`config.mk`:
```
export PLATFORM = ihp-sg13g2
export DESIGN_NAME = seqmul_rr_scheduler_flat
export DESIGN_NICKNAME = d
export VERILOG_FILES = /design/src/rtl/seqmul_rr_scheduler_if.sv /design/src/rtl/seqmul_rr_scheduler.sv /design/src/flat_wrapper.sv
export SDC_FILE = /design/constraint.sdc
export NUM_CORES = 1
export LEC_CHECK = 0
export ABC_AREA = 1
export BUFFER_PORTS_ARGS = -buffer_cell sg13g2_buf_2
export CAP_MARGIN = 15
export CORE_MARGIN = 30
export CORE_UTILIZATION = 39
export DETAILED_ROUTE_END_ITERATION = 7
export HOLD_SLACK_MARGIN = 0.02
export PLACE_DENSITY = 0.68
export SYNTH_ARGS = -nofsm -noshare
export SYNTH_HDL_FRONTEND = slang
export SYNTH_SLANG_ARGS = --single-unit
```
`constraint.sdc`:
```
create_clock -name clk -period 4.61 [get_ports clk]
set_input_delay 0.2305 -clock clk [delete_from_list [all_inputs] [get_ports clk]]
set_output_delay 0.2305 -clock clk [all_outputs]
set_load 0.005 [all_outputs]
```
`src/rtl/seqmul_rr_scheduler_if.sv`:
```
// Request/response channel bundle between client blocks and the shared multiplier scheduler.
// Requester i owns bit i of req_valid/req_ready and lanes [16i+15:16i] of req_a/req_b.
interface seqmul_rr_scheduler_if #(
    parameter int unsigned NUM_REQ = 4,
    parameter int unsigned ID_W    = 2
);
    logic [NUM_REQ-1:0]    req_valid;
    logic [NUM_REQ-1:0]    req_ready;
    logic [16*NUM_REQ-1:0] req_a;
    logic [16*NUM_REQ-1:0] req_b;
    logic                  rsp_valid;
    logic                  rsp_ready;
    logic [ID_W-1:0]       rsp_id;
    logic [31:0]           rsp_product;
    logic                  rsp_error;

    modport master (
        output req_valid, req_a, req_b, rsp_ready,
        input  req_ready, rsp_valid, rsp_id, rsp_product, rsp_error
    );

    modport slave (
        input  req_valid, req_a, req_b, rsp_ready,
        output req_ready, rsp_valid, rsp_id, rsp_product, rsp_error
    );
endinterface

```
`src/rtl/seqmul_rr_scheduler.sv`:
```
// Round-robin scheduler sharing one sequential 16x16 multiplier core among NUM_REQ clients,
// with zero-operand short-circuit and a completion watchdog.
module seqmul_rr_scheduler #(
    parameter int unsigned NUM_REQ = 4,
    parameter int unsigned ID_W    = 2,
    parameter int unsigned TIMEOUT = 64
) (
    input  logic                 clk,
    input  logic                 reset,
    seqmul_rr_scheduler_if.slave bus,
    output logic                 mul_start,
    output logic [15:0]          mul_multiplicand,
    output logic [15:0]          mul_multiplier,
    input  logic                 mul_done,
    input  logic [31:0]          mul_product,
    output logic                 busy,
    output logic                 err_sticky
);
    localparam int unsigned SumW = ID_W + 1;
    localparam int unsigned WdW  = $clog2(TIMEOUT);

    typedef enum logic [1:0] {StIdle, StIssue, StWait, StResp} state_e;

    state_e          state_q, state_d;
    logic [ID_W-1:0] rr_ptr_q, rr_ptr_d;
    logic [15:0]     a_q, a_d, b_q, b_d;
    logic [ID_W-1:0] id_q, id_d;
    logic [31:0]     product_q, product_d;
    logic            rsp_error_q, rsp_error_d;
    logic [WdW-1:0]  wdog_q, wdog_d;
    logic            err_sticky_q, err_sticky_d;

    logic [ID_W-1:0] winner;
    logic            found;
    logic [SumW-1:0] cand_sum;
    logic [ID_W-1:0] cand;
    logic [15:0]     sel_a, sel_b;
    logic            fire;

    // Scan from the highest offset down so the lowest offset from rr_ptr ends up the winner.
    always_comb begin
        winner   = '0;
        found    = 1'b0;
        cand_sum = '0;
        cand     = '0;
        for (int k = NUM_REQ - 1; k >= 0; k--) begin
            cand_sum = {1'b0, rr_ptr_q} + SumW'(k);
            if (cand_sum >= SumW'(NUM_REQ)) begin
                cand_sum = cand_sum - SumW'(NUM_REQ);
            end
            cand = cand_sum[ID_W-1:0];
            if (bus.req_valid[cand]) begin
                winner = cand;
                found  = 1'b1;
            end
        end
    end

    always_comb begin
        sel_a = '0;
        sel_b = '0;
        for (int i = 0; i < NUM_REQ; i++) begin
            if (winner == ID_W'(i)) begin
                sel_a = bus.req_a[16*i +: 16];
                sel_b = bus.req_b[16*i +: 16];
            end
        end
    end

    assign fire = (state_q == StIdle) && found && !reset;

    always_comb begin
        bus.req_ready = '0;
        if (fire) begin
            bus.req_ready = {{(NUM_REQ-1){1'b0}}, 1'b1} << winner;
        end
    end

    always_comb begin
        state_d      = state_q;
        rr_ptr_d     = rr_ptr_q;
        a_d          = a_q;
        b_d          = b_q;
        id_d         = id_q;
        product_d    = product_q;
        rsp_error_d  = rsp_error_q;
        wdog_d       = wdog_q;
        err_sticky_d = err_sticky_q;
        unique case (state_q)
            StIdle: begin
                if (fire) begin
                    a_d         = sel_a;
                    b_d         = sel_b;
                    id_d        = winner;
                    product_d   = '0;
                    rsp_error_d = 1'b0;
                    rr_ptr_d    = (winner == ID_W'(NUM_REQ - 1)) ? '0 : winner + 1'b1;
                    state_d     = (sel_a == '0 || sel_b == '0) ? StResp : StIssue;
                end
            end
            StIssue: begin
                wdog_d  = '0;
                state_d = StWait;
            end
            StWait: begin
                // A done pulse on the last watchdog cycle still counts as a good result.
                if (mul_done) begin
                    product_d   = mul_product;
                    rsp_error_d = 1'b0;
                    state_d     = StResp;
                end else if (wdog_q == WdW'(TIMEOUT - 1)) begin
                    product_d    = '0;
                    rsp_error_d  = 1'b1;
                    err_sticky_d = 1'b1;
                    state_d      = StResp;
                end else begin
                    wdog_d = wdog_q + 1'b1;
                end
            end
            StResp: begin
                if (bus.rsp_ready) begin
                    state_d = StIdle;
                end
            end
            default: state_d = StIdle;
        endcase
    end

    always_ff @(posedge clk or posedge reset) begin
        if (reset) begin
            state_q      <= StIdle;
            rr_ptr_q     <= '0;
            a_q          <= '0;
            b_q          <= '0;
            id_q         <= '0;
            product_q    <= '0;
            rsp_error_q  <= 1'b0;
            wdog_q       <= '0;
            err_sticky_q <= 1'b0;
        end else begin
            state_q      <= state_d;
            rr_ptr_q     <= rr_ptr_d;
            a_q          <= a_d;
            b_q          <= b_d;
            id_q         <= id_d;
            product_q    <= product_d;
            rsp_error_q  <= rsp_error_d;
            wdog_q       <= wdog_d;
            err_sticky_q <= err_sticky_d;
        end
    end

    assign mul_start        = (state_q == StIssue);
    assign mul_multiplicand = a_q;
    assign mul_multiplier   = b_q;
    assign busy             = (state_q != StIdle);
    assign err_sticky       = err_sticky_q;
    assign bus.rsp_valid    = (state_q == StResp);
    assign bus.rsp_id       = id_q;
    assign bus.rsp_product  = product_q;
    assign bus.rsp_error    = rsp_error_q;
endmodule

```
`src/flat_wrapper.sv`:
```
// flat-port wrapper written by rule: the top's interface ports become plain ports
module seqmul_rr_scheduler_flat 
#(
    parameter int unsigned NUM_REQ = 4,
    parameter int unsigned ID_W    = 2,
    parameter int unsigned TIMEOUT = 64
)
  (clk, reset, mul_start, mul_multiplicand, mul_multiplier, mul_done, mul_product, busy, err_sticky, bus_req_valid, bus_req_a, bus_req_b, bus_rsp_ready, bus_req_ready, bus_rsp_valid, bus_rsp_id, bus_rsp_product, bus_rsp_error);
  seqmul_rr_scheduler_if #(.NUM_REQ(NUM_REQ), .ID_W(ID_W)) bus_i ();
  input  logic clk;
  input  logic reset;
  output logic mul_start;
  output logic [15:0] mul_multiplicand;
  output logic [15:0] mul_multiplier;
  input  logic mul_done;
  input  logic [31:0] mul_product;
  output logic busy;
  output logic err_sticky;
  input wire logic [$bits(bus_i.req_valid)-1:0] bus_req_valid;
  input wire logic [$bits(bus_i.req_a)-1:0] bus_req_a;
  input wire logic [$bits(bus_i.req_b)-1:0] bus_req_b;
  input wire logic [$bits(bus_i.rsp_ready)-1:0] bus_rsp_ready;
  output wire logic [$bits(bus_i.req_ready)-1:0] bus_req_ready;
  output wire logic [$bits(bus_i.rsp_valid)-1:0] bus_rsp_valid;
  output wire logic [$bits(bus_i.rsp_id)-1:0] bus_rsp_id;
  output wire logic [$bits(bus_i.rsp_product)-1:0] bus_rsp_product;
  output wire logic [$bits(bus_i.rsp_error)-1:0] bus_rsp_error;
  assign bus_i.req_valid = bus_req_valid;
  assign bus_i.req_a = bus_req_a;
  assign bus_i.req_b = bus_req_b;
  assign bus_i.rsp_ready = bus_rsp_ready;
  assign bus_req_ready = bus_i.req_ready;
  assign bus_rsp_valid = bus_i.rsp_valid;
  assign bus_rsp_id = bus_i.rsp_id;
  assign bus_rsp_product = bus_i.rsp_product;
  assign bus_rsp_error = bus_i.rsp_error;
  seqmul_rr_scheduler #(.NUM_REQ(NUM_REQ), .ID_W(ID_W), .TIMEOUT(TIMEOUT)) u_core (.clk(clk), .reset(reset), .bus(bus_i), .mul_start(mul_start), .mul_multiplicand(mul_multiplicand), .mul_multiplier(mul_multiplier), .mul_done(mul_done), .mul_product(mul_product), .busy(busy), .err_sticky(err_sticky));
endmodule
```
==> results of run 1 <==
-- logic make-up (layout without fill, tap and decap cells) --
group / after synthesis / count (layout) / synth area share, %
AND/OR/NAND/NOR: 283 / 283 / 28.8
XOR/XNOR: 2 / 2 / 0.351
AO/OA/AOI/OAI: 102 / 102 / 11.8
multiplexers: 16 / 16 / 3.51
buffers and inverters: 96 / 376 / 9.41
flip-flops: 78 / 78 / 46.2
-- area by class of cell --
type	instances	area, µm²
fill	1218	9650
sequential	78	3820
multi-input combinational	403	3680
timing repair buffer	288	2530
clock buffer	17	749
inverter	69	385
clock inverter	2	10.9
-- critical path, cell delays in order, from the launching register on --
cell and delay [ps]:
dfrbpq_1 210, buf_1 210, inv_2 130, nand2_1 50
nand2_1 100, nand2_2 80, nand2_2 60, nand2_2 60
nand3_1 100, nand2_2 110, nor2_2 100, buf_1 190
buf_1 180, nand2_1 60, nand4_1 190, nor2_2 100
nand2_2 60, nor2_2 80, nand2_2 60, nand2_2 40
nand2_2 50, nand2_2 30
-- synth_stat cells (all sizes together) --
cell type | n | share of area (%)
or2 | 1 | 0.11
dfrbpq | 78 | 46
a21oi | 29 | 3.2
xnor2 | 1 | 0.18
mux2 | 16 | 3.5
nor3 | 4 | 0.61
o21ai | 48 | 5.3
nand2 | 164 | 16
a22oi | 25 | 3.3
inv | 69 | 4.6
xor2 | 1 | 0.18
nand3 | 22 | 2.4
nor2 | 79 | 8.4
nand2b | 1 | 0.11
nor2b | 10 | 1.1
nand4 | 2 | 0.26
buf | 27 | 4.8
-- metrics by stage --
stage	utilization, %	setup slack (ps)	instance area [µm²]	hold slack, ps
finish	53.7	2280	11200	103
CTS	53.7	2280	11200	94.7
global placement	50.0	2410	10400	274
detailed placement	50.0	2300	10400	276
global route	53.7	2040	11200	96.8
floorplan	-	2820	8280	271
-- per-layer routing --
layer | vias to the layer above | part of all wire (%)
Metal5 | - | 0
Metal4 | 0 | 1.5
Metal2 | 2147 | 56
Metal3 | 72 | 42
Metal1 | 2458 | -
-- worst max-delay path by stage --
stage	from	to	slack [ps]	depth (start not counted)
after floorplan	reset	u_core.bus.rsp_error$_DFFE_PP0P_	2820	1
after global placement	u_core.rr_ptr_q[0]$_DFFE_PP0P_	u_core.state_q[1]$_DFFE_PP0P_	2410	22
after detailed placement	u_core.rr_ptr_q[0]$_DFFE_PP0P_	u_core.state_q[1]$_DFFE_PP0P_	2300	21
after CTS	u_core.rr_ptr_q[0]$_DFFE_PP0P_	u_core.state_q[1]$_DFFE_PP0P_	2280	21
after global routing	u_core.rr_ptr_q[0]$_DFFE_PP0P_	u_core.state_q[1]$_DFFE_PP0P_	2040	22
final	u_core.rr_ptr_q[0]$_DFFE_PP0P_	u_core.state_q[1]$_DFFE_PP0P_	2280	21
-- sequential cells by signal, summed over array words and instances (netlist names) --
register                 flops
u_core.bus.rsp_error         1
u_core.state_q               2
u_core.mul_multiplicand     16
u_core.bus.rsp_id            2
u_core.mul_multiplier       16
u_core.wdog_q                6
u_core.bus.rsp_product      32
u_core.err_sticky            1
u_core.rr_ptr_q              2
==> report_table.html, run 1 <==
<table>
<tr><th>Metric</th><th>Value</th></tr>
<tr><th colspan="2">Run</th></tr>
<tr><td>Max cap viols</td><td>0</td></tr>
<tr><th colspan="2">Layout</th></tr>
<tr><td>Final cell count without fillers</td><td>857</td></tr>
<tr><td>Fraction of final layout cells with drive strength greater than 1</td><td>38.5%</td></tr>
<tr><td>Diodes inserted</td><td>0</td></tr>
<tr><td>Most common cell after layout, fill and taps aside</td><td>buf_2</td></tr>
<tr><td>Final nets</td><td>1,025</td></tr>
<tr><td>Most frequent cells in the layout</td><td>buf_2 (242), nand2_1 (134), dfrbpq_1 (78)</td></tr>
<tr><td>Area Growth Syn to Fin</td><td>35.0%</td></tr>
<tr><th colspan="2">Hold path</th></tr>
<tr><td>Worst min-delay path endpoint</td><td>u_core.state_q[0]$_DFFE_PP0P_</td></tr>
<tr><td>Worst hold path stage count</td><td>2</td></tr>
<tr><td>Kind of path behind the tightest hold check</td><td>input port to register</td></tr>
<tr><td>Launch point of the worst hold path</td><td>bus_rsp_ready</td></tr>
<tr><th colspan="2">Setup path</th></tr>
<tr><td>Type of the setup path with the least slack</td><td>register to register</td></tr>
<tr><td>Reg-to-Reg End</td><td>u_core.state_q[1]$_DFFE_PP0P_</td></tr>
<tr><td>Reg2reg setup slack</td><td>2280 ps</td></tr>
<tr><td>Length in cells of the worst reg-to-reg path</td><td>21</td></tr>
<tr><td>Endpoint class of the critical path</td><td>register</td></tr>
<tr><td>Arrival time at the worst endpoint</td><td>2510 ps</td></tr>
<tr><td>Required time at the worst-slack endpoint</td><td>4780 ps</td></tr>
<tr><td>R2R Path Start</td><td>u_core.rr_ptr_q[0]$_DFFE_PP0P_</td></tr>
<tr><td>Startpoint types</td><td>register</td></tr>
<tr><td>Largest fanout on the critical path</td><td>8</td></tr>
<tr><th colspan="2">Global routing</th></tr>
<tr><td>Layer carrying the most global-route usage</td><td>Metal2</td></tr>
<tr><td>Aggregate global routing overflow</td><td>0</td></tr>
<tr><td>Initial antenna violation count</td><td>0</td></tr>
<tr><td>Overall routing resource usage</td><td>7.75%</td></tr>
<tr><td>Pin count of the biggest net entering global routing</td><td>17</td></tr>
<tr><td>Wire length of the first global-routing pass</td><td>36,000 µm</td></tr>
<tr><td>Vias in the first global route</td><td>4,781</td></tr>
<tr><td>Metal2 Resource Use GR</td><td>20.1%</td></tr>
<tr><td>Global Route Metal3 Usage</td><td>11.6%</td></tr>
<tr><td>GR Layer Usage Metal4</td><td>0.167%</td></tr>
<tr><th colspan="2">Synthesis</th></tr>
<tr><td>FF+latch count, synth</td><td>78</td></tr>
<tr><td>Cell area after synthesis</td><td>8280 µm²</td></tr>
<tr><td>Distinct cell type count of the synthesized netlist</td><td>28</td></tr>
<tr><td>Part of the Yosys area used for sequential elements</td><td>46.2%</td></tr>
<tr><td>Total nets after synthesis</td><td>745</td></tr>
<tr><td>Post-Syn Area per Cell</td><td>14.3 µm²</td></tr>
<tr><td>Synth warnings</td><td>1</td></tr>
<tr><td>Post-synthesis cell count</td><td>577</td></tr>
<tr><th colspan="2">Place</th></tr>
<tr><td>Routability congestion estimate</td><td>0.636</td></tr>
<tr><td>Estimated wirelength of the detail-placed design</td><td>22,200 µm</td></tr>
<tr><td>Placed Instances</td><td>838</td></tr>
<tr><td>Port-buffer cells</td><td>242</td></tr>
<tr><th colspan="2">STA</th></tr>
<tr><td>Setup TNS</td><td>0 ps</td></tr>
<tr><td>Crit path time final</td><td>2330 ps</td></tr>
<tr><td>Slew margin rel.</td><td>89.3%</td></tr>
<tr><td>Final Slew Violations</td><td>0</td></tr>
<tr><td>Pins over their fanout limit</td><td>1</td></tr>
<tr><td>Number of hold-slack violations in the final timing report</td><td>0</td></tr>
<tr><td>Unrepaired setup endpoints after global routing</td><td>false</td></tr>
<tr><td>F_max</td><td>0.429 GHz</td></tr>
<tr><td>Period utilization</td><td>50.6%</td></tr>
<tr><td>Final Skew</td><td>6.60 ps</td></tr>
<tr><td>Worst slew pin tran</td><td>268 ps</td></tr>
<tr><td>Final count of negative-setup-slack endpoints</td><td>0</td></tr>
<tr><th colspan="2">CTS</th></tr>
<tr><td>Worst-Skew Late Latency</td><td>290 ps</td></tr>
<tr><td>Post-CTS Repair Setup Buffers</td><td>0</td></tr>
<tr><td>CTS clock-pin slew for the worst setup and hold paths</td><td>30 ps</td></tr>
<tr><td>Clock tree from TritonCTS</td><td>built</td></tr>
<tr><td>Number of buffers on the longest clock path</td><td>2</td></tr>
<tr><td>Resize count post-CTS</td><td>0</td></tr>
<tr><td>Number of buffers created by CTS</td><td>17</td></tr>
<tr><td>H-tree lvl count</td><td>4</td></tr>
<tr><td>Cell chosen for the clock root</td><td>buf_8</td></tr>
<tr><td>Total number of clock tree sinks</td><td>78</td></tr>
<tr><td>Post-CTS Hold Buffers</td><td>0</td></tr>
<tr><th colspan="2">Floorplanning</th></tr>
<tr><td>Row cnt</td><td>38</td></tr>
<tr><td>Starting Density</td><td>39.7%</td></tr>
<tr><td>Num tapcells</td><td>0</td></tr>
<tr><td>Horizontal extent of the die</td><td>206 µm</td></tr>
<tr><td>Placeable Area</td><td>20,800 µm²</td></tr>
<tr><td>Number of top-level pins</td><td>243</td></tr>
<tr><td>Total die area</td><td>42,300 µm²</td></tr>
<tr><td>Die H</td><td>206 µm</td></tr>
<tr><th colspan="2">Drt</th></tr>
<tr><td>DR DRC count</td><td>0</td></tr>
<tr><td>Vias per cell</td><td>5.46</td></tr>
<tr><td>Metal3 WL post-DR</td><td>10,700 µm</td></tr>
<tr><td>Detailed-routed wire length on Metal4</td><td>389 µm</td></tr>
<tr><td>Number of nets still failing antenna checks after routing</td><td>0</td></tr>
<tr><td>WL/cell</td><td>29.6 µm</td></tr>
<tr><td>Metal2 Wirelength</td><td>14,300 µm</td></tr>
<tr><td>Routed wire length</td><td>25,400 µm</td></tr>
<tr><td>1st-iter DRT viols</td><td>174</td></tr>
<tr><td>Via count</td><td>4,677</td></tr>
<tr><td>Number of detailed-routing iterations run before antenna repair</td><td>4</td></tr>
<tr><th colspan="2">Run status</th></tr>
<tr><td>Failing checks</td><td>fanout limit</td></tr>
<tr><td>Run status</td><td>finished, violations left</td></tr>
</table>
Power of run 1 is left out: the tool's default activity adds up to more than one toggle a clock period on the data nets, which glitch-free logic cannot reach.
==> run 2, diff against run 1 <==
==> constraint.sdc (replaced) <==
create_clock -name clk -period 2.39 [get_ports clk]
set_input_delay 0.1195 -clock clk [delete_from_list [all_inputs] [get_ports clk]]
set_output_delay 0.1195 -clock clk [all_outputs]
set_load 0.005 [all_outputs]
==> run 2 against run 1 <==
The run still ends with fanout limit unresolved. Register-to-register slack got worse by 2000 ps. First-iteration DRC count grew 33%. Clock-buffer cell count is the same. Non-clock buffer count increased by 35. Critical path depth decreased by 2. Critical path type unchanged.
==> report_table.html, run 2 (same netlist as run 1, synthesis figures left out) <==
<table>
<tr><th>Metric</th><th>Value</th></tr>
<tr><th colspan="2">Run status</th></tr>
<tr><td>Run status</td><td>finished, violations left</td></tr>
<tr><td>Failing checks</td><td>fanout limit</td></tr>
<tr><th colspan="2">Place</th></tr>
<tr><td>Routability congestion estimate</td><td>0.643 (+1.0%)</td></tr>
<tr><td>Estimated wirelength of the detail-placed design</td><td>22,500 µm (+1.3%)</td></tr>
<tr><td>Port-buffer cells</td><td>242 (unchanged)</td></tr>
<tr><th colspan="2">STA</th></tr>
<tr><td>Pins over their fanout limit</td><td>1 (unchanged)</td></tr>
<tr><td>Crit path time final</td><td>2110 ps (-221 ps)</td></tr>
<tr><td>Number of hold-slack violations in the final timing report</td><td>0 (unchanged)</td></tr>
<tr><td>Period utilization</td><td>88.4% (+38 points)</td></tr>
<tr><td>Setup TNS</td><td>0 ps (unchanged)</td></tr>
<tr><td>Slew margin rel.</td><td>89.4% (+0.13 points)</td></tr>
<tr><td>Final count of negative-setup-slack endpoints</td><td>0 (unchanged)</td></tr>
<tr><td>F_max</td><td>0.473 GHz (+10%)</td></tr>
<tr><td>Unrepaired setup endpoints after global routing</td><td>false</td></tr>
<tr><td>Final Slew Violations</td><td>0 (unchanged)</td></tr>
<tr><td>Worst slew pin tran</td><td>265 ps (-3.36 ps)</td></tr>
<tr><td>Final Skew</td><td>5.72 ps (-0.884 ps)</td></tr>
<tr><th colspan="2">Floorplanning</th></tr>
<tr><td>Die H</td><td>206 µm (unchanged)</td></tr>
<tr><td>Row cnt</td><td>38 (unchanged)</td></tr>
<tr><td>Starting Density</td><td>39.7% (unchanged)</td></tr>
<tr><td>Num tapcells</td><td>0 (unchanged)</td></tr>
<tr><td>Horizontal extent of the die</td><td>206 µm (unchanged)</td></tr>
<tr><td>Placeable Area</td><td>20,800 µm² (unchanged)</td></tr>
<tr><td>Total die area</td><td>42,300 µm² (unchanged)</td></tr>
<tr><td>Number of top-level pins</td><td>243 (unchanged)</td></tr>
<tr><th colspan="2">Setup path</th></tr>
<tr><td>Required time at the worst-slack endpoint</td><td>2560 ps (-2220 ps)</td></tr>
<tr><td>Endpoint class of the critical path</td><td>register</td></tr>
<tr><td>Delay of the slowest critical-path stage</td><td>240 ps (+30 ps)</td></tr>
<tr><td>Count of buffer and inverter cells on the critical path</td><td>3 (-1)</td></tr>
<tr><td>Arrival time at the worst endpoint</td><td>2290 ps (-220 ps)</td></tr>
<tr><td>Cells traversed along the worst timing path</td><td>buf_1 -&gt; nor2_2 -&gt; nor3_2 -&gt; or2_1 -&gt; nand2_2 -&gt; nand2_1 -&gt; nand2_1 -&gt; nor2_2 -&gt; buf_2 -&gt; buf_1 -&gt; a22oi_1 -&gt; nand2_1 -&gt; nor2_1 -&gt; nand2_1 -&gt; nor2_2 -&gt; nand2_2 -&gt; nand2_2 -&gt; nand2_2 -&gt; nand2_2</td></tr>
<tr><td>Slowest cell on the critical path</td><td>dfrbpq_1</td></tr>
<tr><td>Type of the setup path with the least slack</td><td>register to register</td></tr>
<tr><td>Startpoint types</td><td>register</td></tr>
<tr><td>Crit-path leading delay family</td><td>simple AND/OR/NAND/NOR gates</td></tr>
<tr><td>Library cell appearing most often on the critical path</td><td>nand2_2</td></tr>
<tr><td>Largest fanout on the critical path</td><td>8 (unchanged)</td></tr>
<tr><th colspan="2">CTS</th></tr>
<tr><td>Clock tree from TritonCTS</td><td>built</td></tr>
<tr><td>Cell chosen for the clock root</td><td>buf_8</td></tr>
<tr><td>Total number of clock tree sinks</td><td>78 (unchanged)</td></tr>
<tr><td>H-tree lvl count</td><td>4 (unchanged)</td></tr>
<tr><td>Number of buffers created by CTS</td><td>17 (unchanged)</td></tr>
<tr><td>Post-CTS Repair Setup Buffers</td><td>0 (unchanged)</td></tr>
<tr><td>Worst-Skew Late Latency</td><td>290 ps (about the same)</td></tr>
<tr><td>Number of buffers on the longest clock path</td><td>2 (unchanged)</td></tr>
<tr><td>CTS clock-pin slew for the worst setup and hold paths</td><td>30 ps (about the same)</td></tr>
<tr><th colspan="2">Layout</th></tr>
<tr><td>Area Growth Syn to Fin</td><td>42.0%</td></tr>
<tr><td>Filler cell count in the final layout</td><td>1,186 (-2.6%)</td></tr>
<tr><td>Diodes inserted</td><td>0 (unchanged)</td></tr>
<tr><td>Final nets</td><td>1,060 (+3.4%)</td></tr>
<tr><td>Most frequent cells in the layout</td><td>buf_2 (247), nand2_1 (133), dfrbpq_1 (78)</td></tr>
<tr><td>Fraction of final layout cells with drive strength greater than 1</td><td>37.8% (-0.73 points)</td></tr>
<tr><td>Most common cell after layout, fill and taps aside</td><td>buf_2</td></tr>
<tr><td>Number of flip-flops under the largest register name</td><td>32 (unchanged)</td></tr>
<tr><th colspan="2">Drt</th></tr>
<tr><td>DR DRC count</td><td>0 (unchanged)</td></tr>
<tr><td>Number of detailed-routing iterations run before antenna repair</td><td>4 (unchanged)</td></tr>
<tr><td>Vias per cell</td><td>5.49 (+0.60%)</td></tr>
<tr><td>Via count</td><td>4,897 (+4.7%)</td></tr>
<tr><td>WL/cell</td><td>29.6 µm (about the same)</td></tr>
<tr><td>Routed wire length</td><td>26,400 µm (+4.0%)</td></tr>
<tr><td>Number of nets still failing antenna checks after routing</td><td>0 (unchanged)</td></tr>
<tr><td>1st-iter DRT viols</td><td>231 (+33%)</td></tr>
<tr><th colspan="2">Global routing</th></tr>
<tr><td>Aggregate global routing overflow</td><td>0 (unchanged)</td></tr>
<tr><td>Vias in the first global route</td><td>4,943 (+3.4%)</td></tr>
<tr><td>Pin count of the biggest net entering global routing</td><td>17 (unchanged)</td></tr>
<tr><td>Overall routing resource usage</td><td>8.21% (+0.46 points)</td></tr>
<tr><td>Initial antenna violation count</td><td>0 (unchanged)</td></tr>
<tr><td>Wire length of the first global-routing pass</td><td>37,900 µm (+5.1%)</td></tr>
<tr><th colspan="2">Run</th></tr>
<tr><td>Max cap viols</td><td>0 (unchanged)</td></tr>
<tr><th colspan="2">Hold path</th></tr>
<tr><td>Kind of path behind the tightest hold check</td><td>input port to register</td></tr>
</table>
run 2: worst reg2reg max path, stage by stage, from the launching register on:
cell	delay (ps)
dfrbpq_1	240
buf_1	180
nor2_2	80
nor3_2	110
or2_1	110
nand2_2	70
nand2_1	40
nand2_1	140
nor2_2	220
buf_2	160
buf_1	170
a22oi_1	110
nand2_1	90
nor2_1	50
nand2_1	50
nor2_2	30
nand2_2	40
nand2_2	50
nand2_2	30
nand2_2	30
run 2: worst paths after layout:
path	startpoint	to	slack, ps	depth (start not counted)
min reg2reg	u_core.err_sticky$_DFFE_PP0P_	u_core.err_sticky$_DFFE_PP0P_	290	1
min	mul_done	u_core.wdog_q[5]$_DFFE_PP0P_	100	4
max	u_core.rr_ptr_q[0]$_DFFE_PP0P_	u_core.state_q[1]$_DFFE_PP0P_	280	19
max in group asynchronous	reset	u_core.mul_multiplier[11]$_DFFE_PP0P_	1680	4
min in group asynchronous	reset	u_core.err_sticky$_DFFE_PP0P_	160	2
max reg2reg	u_core.rr_ptr_q[0]$_DFFE_PP0P_	u_core.state_q[1]$_DFFE_PP0P_	280	19
run 2: metal layers:
metal / vias to the layer above / GRT usage, % / part of all wire, % / wire length [µm]
Metal1: 2534 / - / - / -
Metal2: 2247 / 21.7 / 55 / 14600
Metal3: 114 / 11.9 / 41 / 10800
Metal4: 2 / 0.365 / 3.7 / 976
Metal5: - / 0 / 0.26 / 68
run 2: through the flow:
stage	setup WS (ps)	hold slack, ps	cells	utilization [%]	cell area (µm²)
floorplan	708	202	577	-	8280
global placement	346	275	840	50.2	10400
detailed placement	185	278	840	50.2	10400
CTS	147	71.7	892	56.4	11700
global route	26.9	98.6	892	56.4	11800
finish	277	95.3	892	56.4	11800
run 2: cell type report:
type	instances	area, µm²	area share, %
inverter	69	385	3.27
multi-input combinational	403	3680	31.3
timing repair buffer	323	3110	26.4
clock inverter	2	10.9	0.0926
sequential	78	3820	32.5
clock buffer	17	749	6.38
run 2: timing repair:
action,4_1_cts,5_1_grt
resized for setup,0,2
hold buffers,33,0
endpoints found under the setup margin,0,1
hold endpoints to repair,33,0
Power of run 2 is left out for the same reason.
==> run 3, diff against run 2 <==
--- a/config.mk
+++ b/config.mk
@@ -5,14 +5,15 @@
 export SDC_FILE = /design/constraint.sdc
 export NUM_CORES = 1
 export LEC_CHECK = 0
-export ABC_AREA = 1
+export ABC_AREA = 0
 export BUFFER_PORTS_ARGS = -buffer_cell sg13g2_buf_2
 export CAP_MARGIN = 15
 export CORE_MARGIN = 30
-export CORE_UTILIZATION = 39
+export CORE_UTILIZATION = 43
+export CTS_CLUSTER_DIAMETER = 30
 export DETAILED_ROUTE_END_ITERATION = 7
 export HOLD_SLACK_MARGIN = 0.02
-export PLACE_DENSITY = 0.68
+export PLACE_DENSITY = 0.76
 export SYNTH_ARGS = -nofsm -noshare
 export SYNTH_HDL_FRONTEND = slang
 export SYNTH_SLANG_ARGS = --single-unit
==> run 3 against run 2 <==
The run still ends with fanout limit unresolved. Critical path type unchanged. Critical path depth fell by 9. Sequential cell count stayed put. Clock skew fell by 3.3 ps. Fmax increased by 5.1%.
==> report_table.html, run 3 <==
<table>
<tr><th>Metric</th><th>Value</th></tr>
<tr><th colspan="2">Floorplanning</th></tr>
<tr><td>Starting Density</td><td>43.8% (+4.1 points)</td></tr>
<tr><td>Number of top-level pins</td><td>243 (unchanged)</td></tr>
<tr><td>Num tapcells</td><td>0 (unchanged)</td></tr>
<tr><td>Die H</td><td>190 µm (-7.5%)</td></tr>
<tr><td>Horizontal extent of the die</td><td>190 µm (-7.5%)</td></tr>
<tr><td>Row cnt</td><td>34 (-11%)</td></tr>
<tr><td>Placeable Area</td><td>16,700 µm² (-20%)</td></tr>
<tr><td>Total die area</td><td>36,200 µm² (-14%)</td></tr>
<tr><th colspan="2">Layout</th></tr>
<tr><td>Filler cell count in the final layout</td><td>788 (-34%)</td></tr>
<tr><td>Number of flip-flops under the largest register name</td><td>32 (unchanged)</td></tr>
<tr><td>Final nets</td><td>792 (-25%)</td></tr>
<tr><td>Area Growth Syn to Fin</td><td>43.2%</td></tr>
<tr><td>Final design utilization</td><td>62.8% (+6.3 points)</td></tr>
<tr><td>Fraction of final layout cells with drive strength greater than 1</td><td>43.4% (+5.6 points)</td></tr>
<tr><td>Diodes inserted</td><td>0 (unchanged)</td></tr>
<tr><td>Most frequent cells in the layout</td><td>buf_2 (245), dfrbpq_1 (78), inv_1 (46)</td></tr>
<tr><td>Most common cell after layout, fill and taps aside</td><td>buf_2</td></tr>
<tr><th colspan="2">Global routing</th></tr>
<tr><td>Vias in the first global route</td><td>4,118 (-17%)</td></tr>
<tr><td>Overall routing resource usage</td><td>8.68% (+0.48 points)</td></tr>
<tr><td>Aggregate global routing overflow</td><td>0 (unchanged)</td></tr>
<tr><td>Initial antenna violation count</td><td>0 (unchanged)</td></tr>
<tr><td>Pin count of the biggest net entering global routing</td><td>17 (unchanged)</td></tr>
<tr><td>Wire length of the first global-routing pass</td><td>33,900 µm (-10%)</td></tr>
<tr><th colspan="2">Synthesis</th></tr>
<tr><td>Yosys top cell area share</td><td>52.4% (+6.2 points)</td></tr>
<tr><td>Cell area after synthesis</td><td>7300 µm² (-12%)</td></tr>
<tr><td>Distinct cell type count of the synthesized netlist</td><td>31 (+11%)</td></tr>
<tr><td>Part of the Yosys area used for sequential elements</td><td>52.4% (+6.2 points)</td></tr>
<tr><td>Main combinational cell family by area after synthesis</td><td>multiplexers</td></tr>
<tr><td>Xor-xnor portion of the synthesized cell area</td><td>0.199% (-0.15 points)</td></tr>
<tr><td>Total nets after synthesis</td><td>481 (-35%)</td></tr>
<tr><td>Post-synthesis cell count</td><td>313 (-46%)</td></tr>
<tr><td>Most instantiated cells after synthesis</td><td>dfrbpq_1 (78), inv_1 (44), mux2_1 (36)</td></tr>
<tr><td>Share of synthesized area spent on multiplexers</td><td>25.7% (+22 points)</td></tr>
<tr><td>Post-synthesis cell type with the largest combined area</td><td>dfrbpq_1</td></tr>
<tr><td>Post-synthesis share of cell area spent on and, or, nand and nor gates</td><td>6.59% (-22 points)</td></tr>
<tr><td>Most numerous cell in the Yosys netlist</td><td>dfrbpq_1</td></tr>
<tr><td>Most area-consuming cells after synthesis</td><td>dfrbpq_1 (52%), mux4_1 (17%), mux2_1 (9.0%), a22oi_1 (5.1%), inv_1 (3.3%)</td></tr>
<tr><td>Most instantiated flip-flop cell in the synthesis netlist</td><td>dfrbpq_1</td></tr>
<tr><td>Synth warnings</td><td>1 (unchanged)</td></tr>
<tr><td>Compound-Gate Fraction of Synth Area</td><td>8.19% (-3.6 points)</td></tr>
<tr><td>Post-Syn Area per Cell</td><td>23.3 µm² (+63%)</td></tr>
<tr><td>FF+latch count, synth</td><td>78 (unchanged)</td></tr>
<tr><th colspan="2">Setup path</th></tr>
<tr><td>R2R Path Start</td><td>u_core.rr_ptr_q[0]$_DFFE_PP0P_</td></tr>
<tr><td>Reg-to-Reg End</td><td>u_core.state_q[1]$_DFFE_PP0P_</td></tr>
<tr><td>Length in cells of the worst reg-to-reg path</td><td>10 (-9)</td></tr>
<tr><td>Arrival time at the worst endpoint</td><td>2210 ps (-80 ps)</td></tr>
<tr><td>Reg2reg setup slack</td><td>380 ps (+100 ps)</td></tr>
<tr><td>Slowest cell on the critical path</td><td>buf_1</td></tr>
<tr><td>Endpoint class of the critical path</td><td>register</td></tr>
<tr><td>Largest fanout on the critical path</td><td>8 (unchanged)</td></tr>
<tr><td>Required time at the worst-slack endpoint</td><td>2590 ps (+30 ps)</td></tr>
<tr><td>Count of buffer and inverter cells on the critical path</td><td>2 (-1)</td></tr>
<tr><td>Startpoint types</td><td>register</td></tr>
<tr><td>Cells traversed along the worst timing path</td><td>nor2b_1 -&gt; or3_1 -&gt; a21oi_2 -&gt; buf_2 -&gt; buf_1 -&gt; mux4_1 -&gt; nor4_1 -&gt; nand4_1 -&gt; a21o_1 -&gt; a22oi_1</td></tr>
<tr><td>Type of the setup path with the least slack</td><td>register to register</td></tr>
<tr><td>Delay of the slowest critical-path stage</td><td>250 ps (about the same)</td></tr>
<tr><td>Crit-path leading delay family</td><td>simple AND/OR/NAND/NOR gates</td></tr>
<tr><th colspan="2">CTS</th></tr>
<tr><td>Number of buffers on the longest clock path</td><td>2 (unchanged)</td></tr>
<tr><td>Cell chosen for the clock root</td><td>buf_4</td></tr>
<tr><td>Clock tree from TritonCTS</td><td>built</td></tr>
<tr><td>Post-CTS Hold Buffers</td><td>33 (unchanged)</td></tr>
<tr><td>Total number of clock tree sinks</td><td>78 (unchanged)</td></tr>
<tr><td>Worst-Skew Late Latency</td><td>330 ps (+40 ps)</td></tr>
<tr><td>CTS clock-pin slew for the worst setup and hold paths</td><td>30 ps (about the same)</td></tr>
<tr><td>Post-CTS Repair Setup Buffers</td><td>0 (unchanged)</td></tr>
<tr><td>H-tree lvl count</td><td>4 (unchanged)</td></tr>
<tr><td>Number of buffers created by CTS</td><td>17 (unchanged)</td></tr>
<tr><td>Resize count post-CTS</td><td>0 (unchanged)</td></tr>
<tr><th colspan="2">Drt</th></tr>
<tr><td>Routed wire length</td><td>23,900 µm (-9.6%)</td></tr>
<tr><td>Number of nets still failing antenna checks after routing</td><td>0 (unchanged)</td></tr>
<tr><td>Number of detailed-routing iterations run before antenna repair</td><td>5 (+1)</td></tr>
<tr><td>WL/cell</td><td>38.3 µm (+29%)</td></tr>
<tr><td>DR DRC count</td><td>0 (unchanged)</td></tr>
<tr><td>Via count</td><td>3,662 (-25%)</td></tr>
<tr><td>1st-iter DRT viols</td><td>185 (-20%)</td></tr>
<tr><td>Vias per cell</td><td>5.87 (+6.9%)</td></tr>
<tr><th colspan="2">STA</th></tr>
<tr><td>Final Skew</td><td>2.38 ps (-3.34 ps)</td></tr>
<tr><td>Unrepaired setup endpoints after global routing</td><td>false</td></tr>
<tr><td>Slew margin rel.</td><td>87.1% (-2.3 points)</td></tr>
<tr><td>WHS</td><td>52.7 ps (-42.6 ps)</td></tr>
<tr><td>Crit path time final</td><td>2010 ps (-103 ps)</td></tr>
<tr><td>Setup TNS</td><td>0 ps (unchanged)</td></tr>
<tr><td>Period utilization</td><td>84.1% (-4.3 points)</td></tr>
<tr><td>Worst slew pin tran</td><td>323 ps (+58.2 ps)</td></tr>
<tr><td>F_max</td><td>0.498 GHz (+5.1%)</td></tr>
<tr><td>Final Slew Violations</td><td>0 (unchanged)</td></tr>
<tr><td>Least setup slack across all paths after layout</td><td>381 ps (+103 ps)</td></tr>
<tr><td>Number of hold-slack violations in the final timing report</td><td>0 (unchanged)</td></tr>
<tr><td>Pins over their fanout limit</td><td>1 (unchanged)</td></tr>
<tr><td>Final count of negative-setup-slack endpoints</td><td>0 (unchanged)</td></tr>
<tr><th colspan="2">Hold path</th></tr>
<tr><td>Worst min-delay path endpoint</td><td>u_core.wdog_q[5]$_DFFE_PP0P_</td></tr>
<tr><td>Kind of path behind the tightest hold check</td><td>input port to register</td></tr>
<tr><td>Worst hold path stage count</td><td>4 (unchanged)</td></tr>
<tr><td>Launch point of the worst hold path</td><td>mul_done</td></tr>
<tr><th colspan="2">Power</th></tr>
<tr><td>Total power of the final layout</td><td>5.67 mW</td></tr>
<tr><td>Leakage power total</td><td>480 nW</td></tr>
<tr><td>Cell area power density</td><td>542 nW/µm²</td></tr>
<tr><td>Max rail drop VDD</td><td>4510 µV</td></tr>
<tr><th colspan="2">Place</th></tr>
<tr><td>Port-buffer cells</td><td>242 (unchanged)</td></tr>
<tr><td>Estimated wirelength of the detail-placed design</td><td>19,800 µm (-12%)</td></tr>
<tr><td>Routability congestion estimate</td><td>0.669 (+4.1%)</td></tr>
<tr><td>Setup slack at placement</td><td>401 ps (+216 ps)</td></tr>
<tr><th colspan="2">Run status</th></tr>
<tr><td>Run status</td><td>finished, violations left</td></tr>
<tr><td>Failing checks</td><td>fanout limit</td></tr>
<tr><th colspan="2">Run</th></tr>
<tr><td>Max cap viols</td><td>0 (unchanged)</td></tr>
</table>
[run 3: cell types whose count changed after synthesis, sizes merged, moves of 5 or more]
cell   before  now
mux4        0   32
nand3      22    2
o21ai      48    8
nor2b      10    2
a22oi      25   34
inv        69   44
mux2       16   36
nand2     164    6
nor2       79    9
a21oi      29   10
nor4        0    9
buf        27   22
[run 3: how the worst max path moves through the flow]
stage,to,depth (start not counted),start
6_report,u_core.state_q[1]$_DFFE_PP0P_,10,u_core.rr_ptr_q[0]$_DFFE_PP0P_
5_1_grt,u_core.state_q[1]$_DFFE_PP0P_,9,u_core.rr_ptr_q[0]$_DFFE_PP0P_
4_1_cts,u_core.state_q[1]$_DFFE_PP0P_,10,u_core.rr_ptr_q[0]$_DFFE_PP0P_
3_5_place_dp,u_core.state_q[1]$_DFFE_PP0P_,10,bus_req_valid[2]
3_3_place_gp,u_core.state_q[1]$_DFFE_PP0P_,10,bus_req_valid[2]
2_1_floorplan,u_core.bus.rsp_error$_DFFE_PP0P_,1,reset
[run 3: final cells by class]
cell class	count	area, µm²	area share (%)
inverters	44	240	2.29
flip-flops and latches	78	3820	36.6
clock buffers	17	392	3.75
multi-input cells	169	2970	28.4
repair buffers	314	3020	28.9
clock inverters	2	10.9	0.104
[run 3: report_power, final]
part	total, mW	internal (mW)	switching (mW)
clock	0.838	0.506	0.332
combinational	2.08	1.16	0.915
sequential	2.75	2.54	0.212
total	5.67	4.21	1.46
[run 3: kinds of logic after synthesis]
logic type             count (synthesis)
flip-flops                            78
multiplexers                          68
buffers and inverters                 66
AO/OA/AOI/OAI                         56
AND/OR/NAND/NOR                       44
XOR/XNOR                               1
[run 3: routing by layer]
layer,track usage (%),wire (µm),vias to the layer above
Metal2,18.9,11200,1731
Metal3,16.1,12500,53
Metal5,0,0,-
Metal4,0,201,0
Metal1,-,-,1878
[run 3: stage by stage]
step | instances | area [µm²]
detailed placement | 572 | 9510
finish | 624 | 10500
global placement | 572 | 9510
CTS | 624 | 10500
floorplan | 313 | 7300
global route | 624 | 10500
[run 3: worst reg2reg max path: stages, from the launching register on]
cell	delay, ps
dfrbpq_1	210
nor2b_1	70
or3_1	160
a21oi_2	150
buf_2	210
buf_1	250
mux4_1	210
nor4_1	170
nand4_1	200
a21o_1	170
a22oi_1	80
Power figures use the tool's default switching activity.
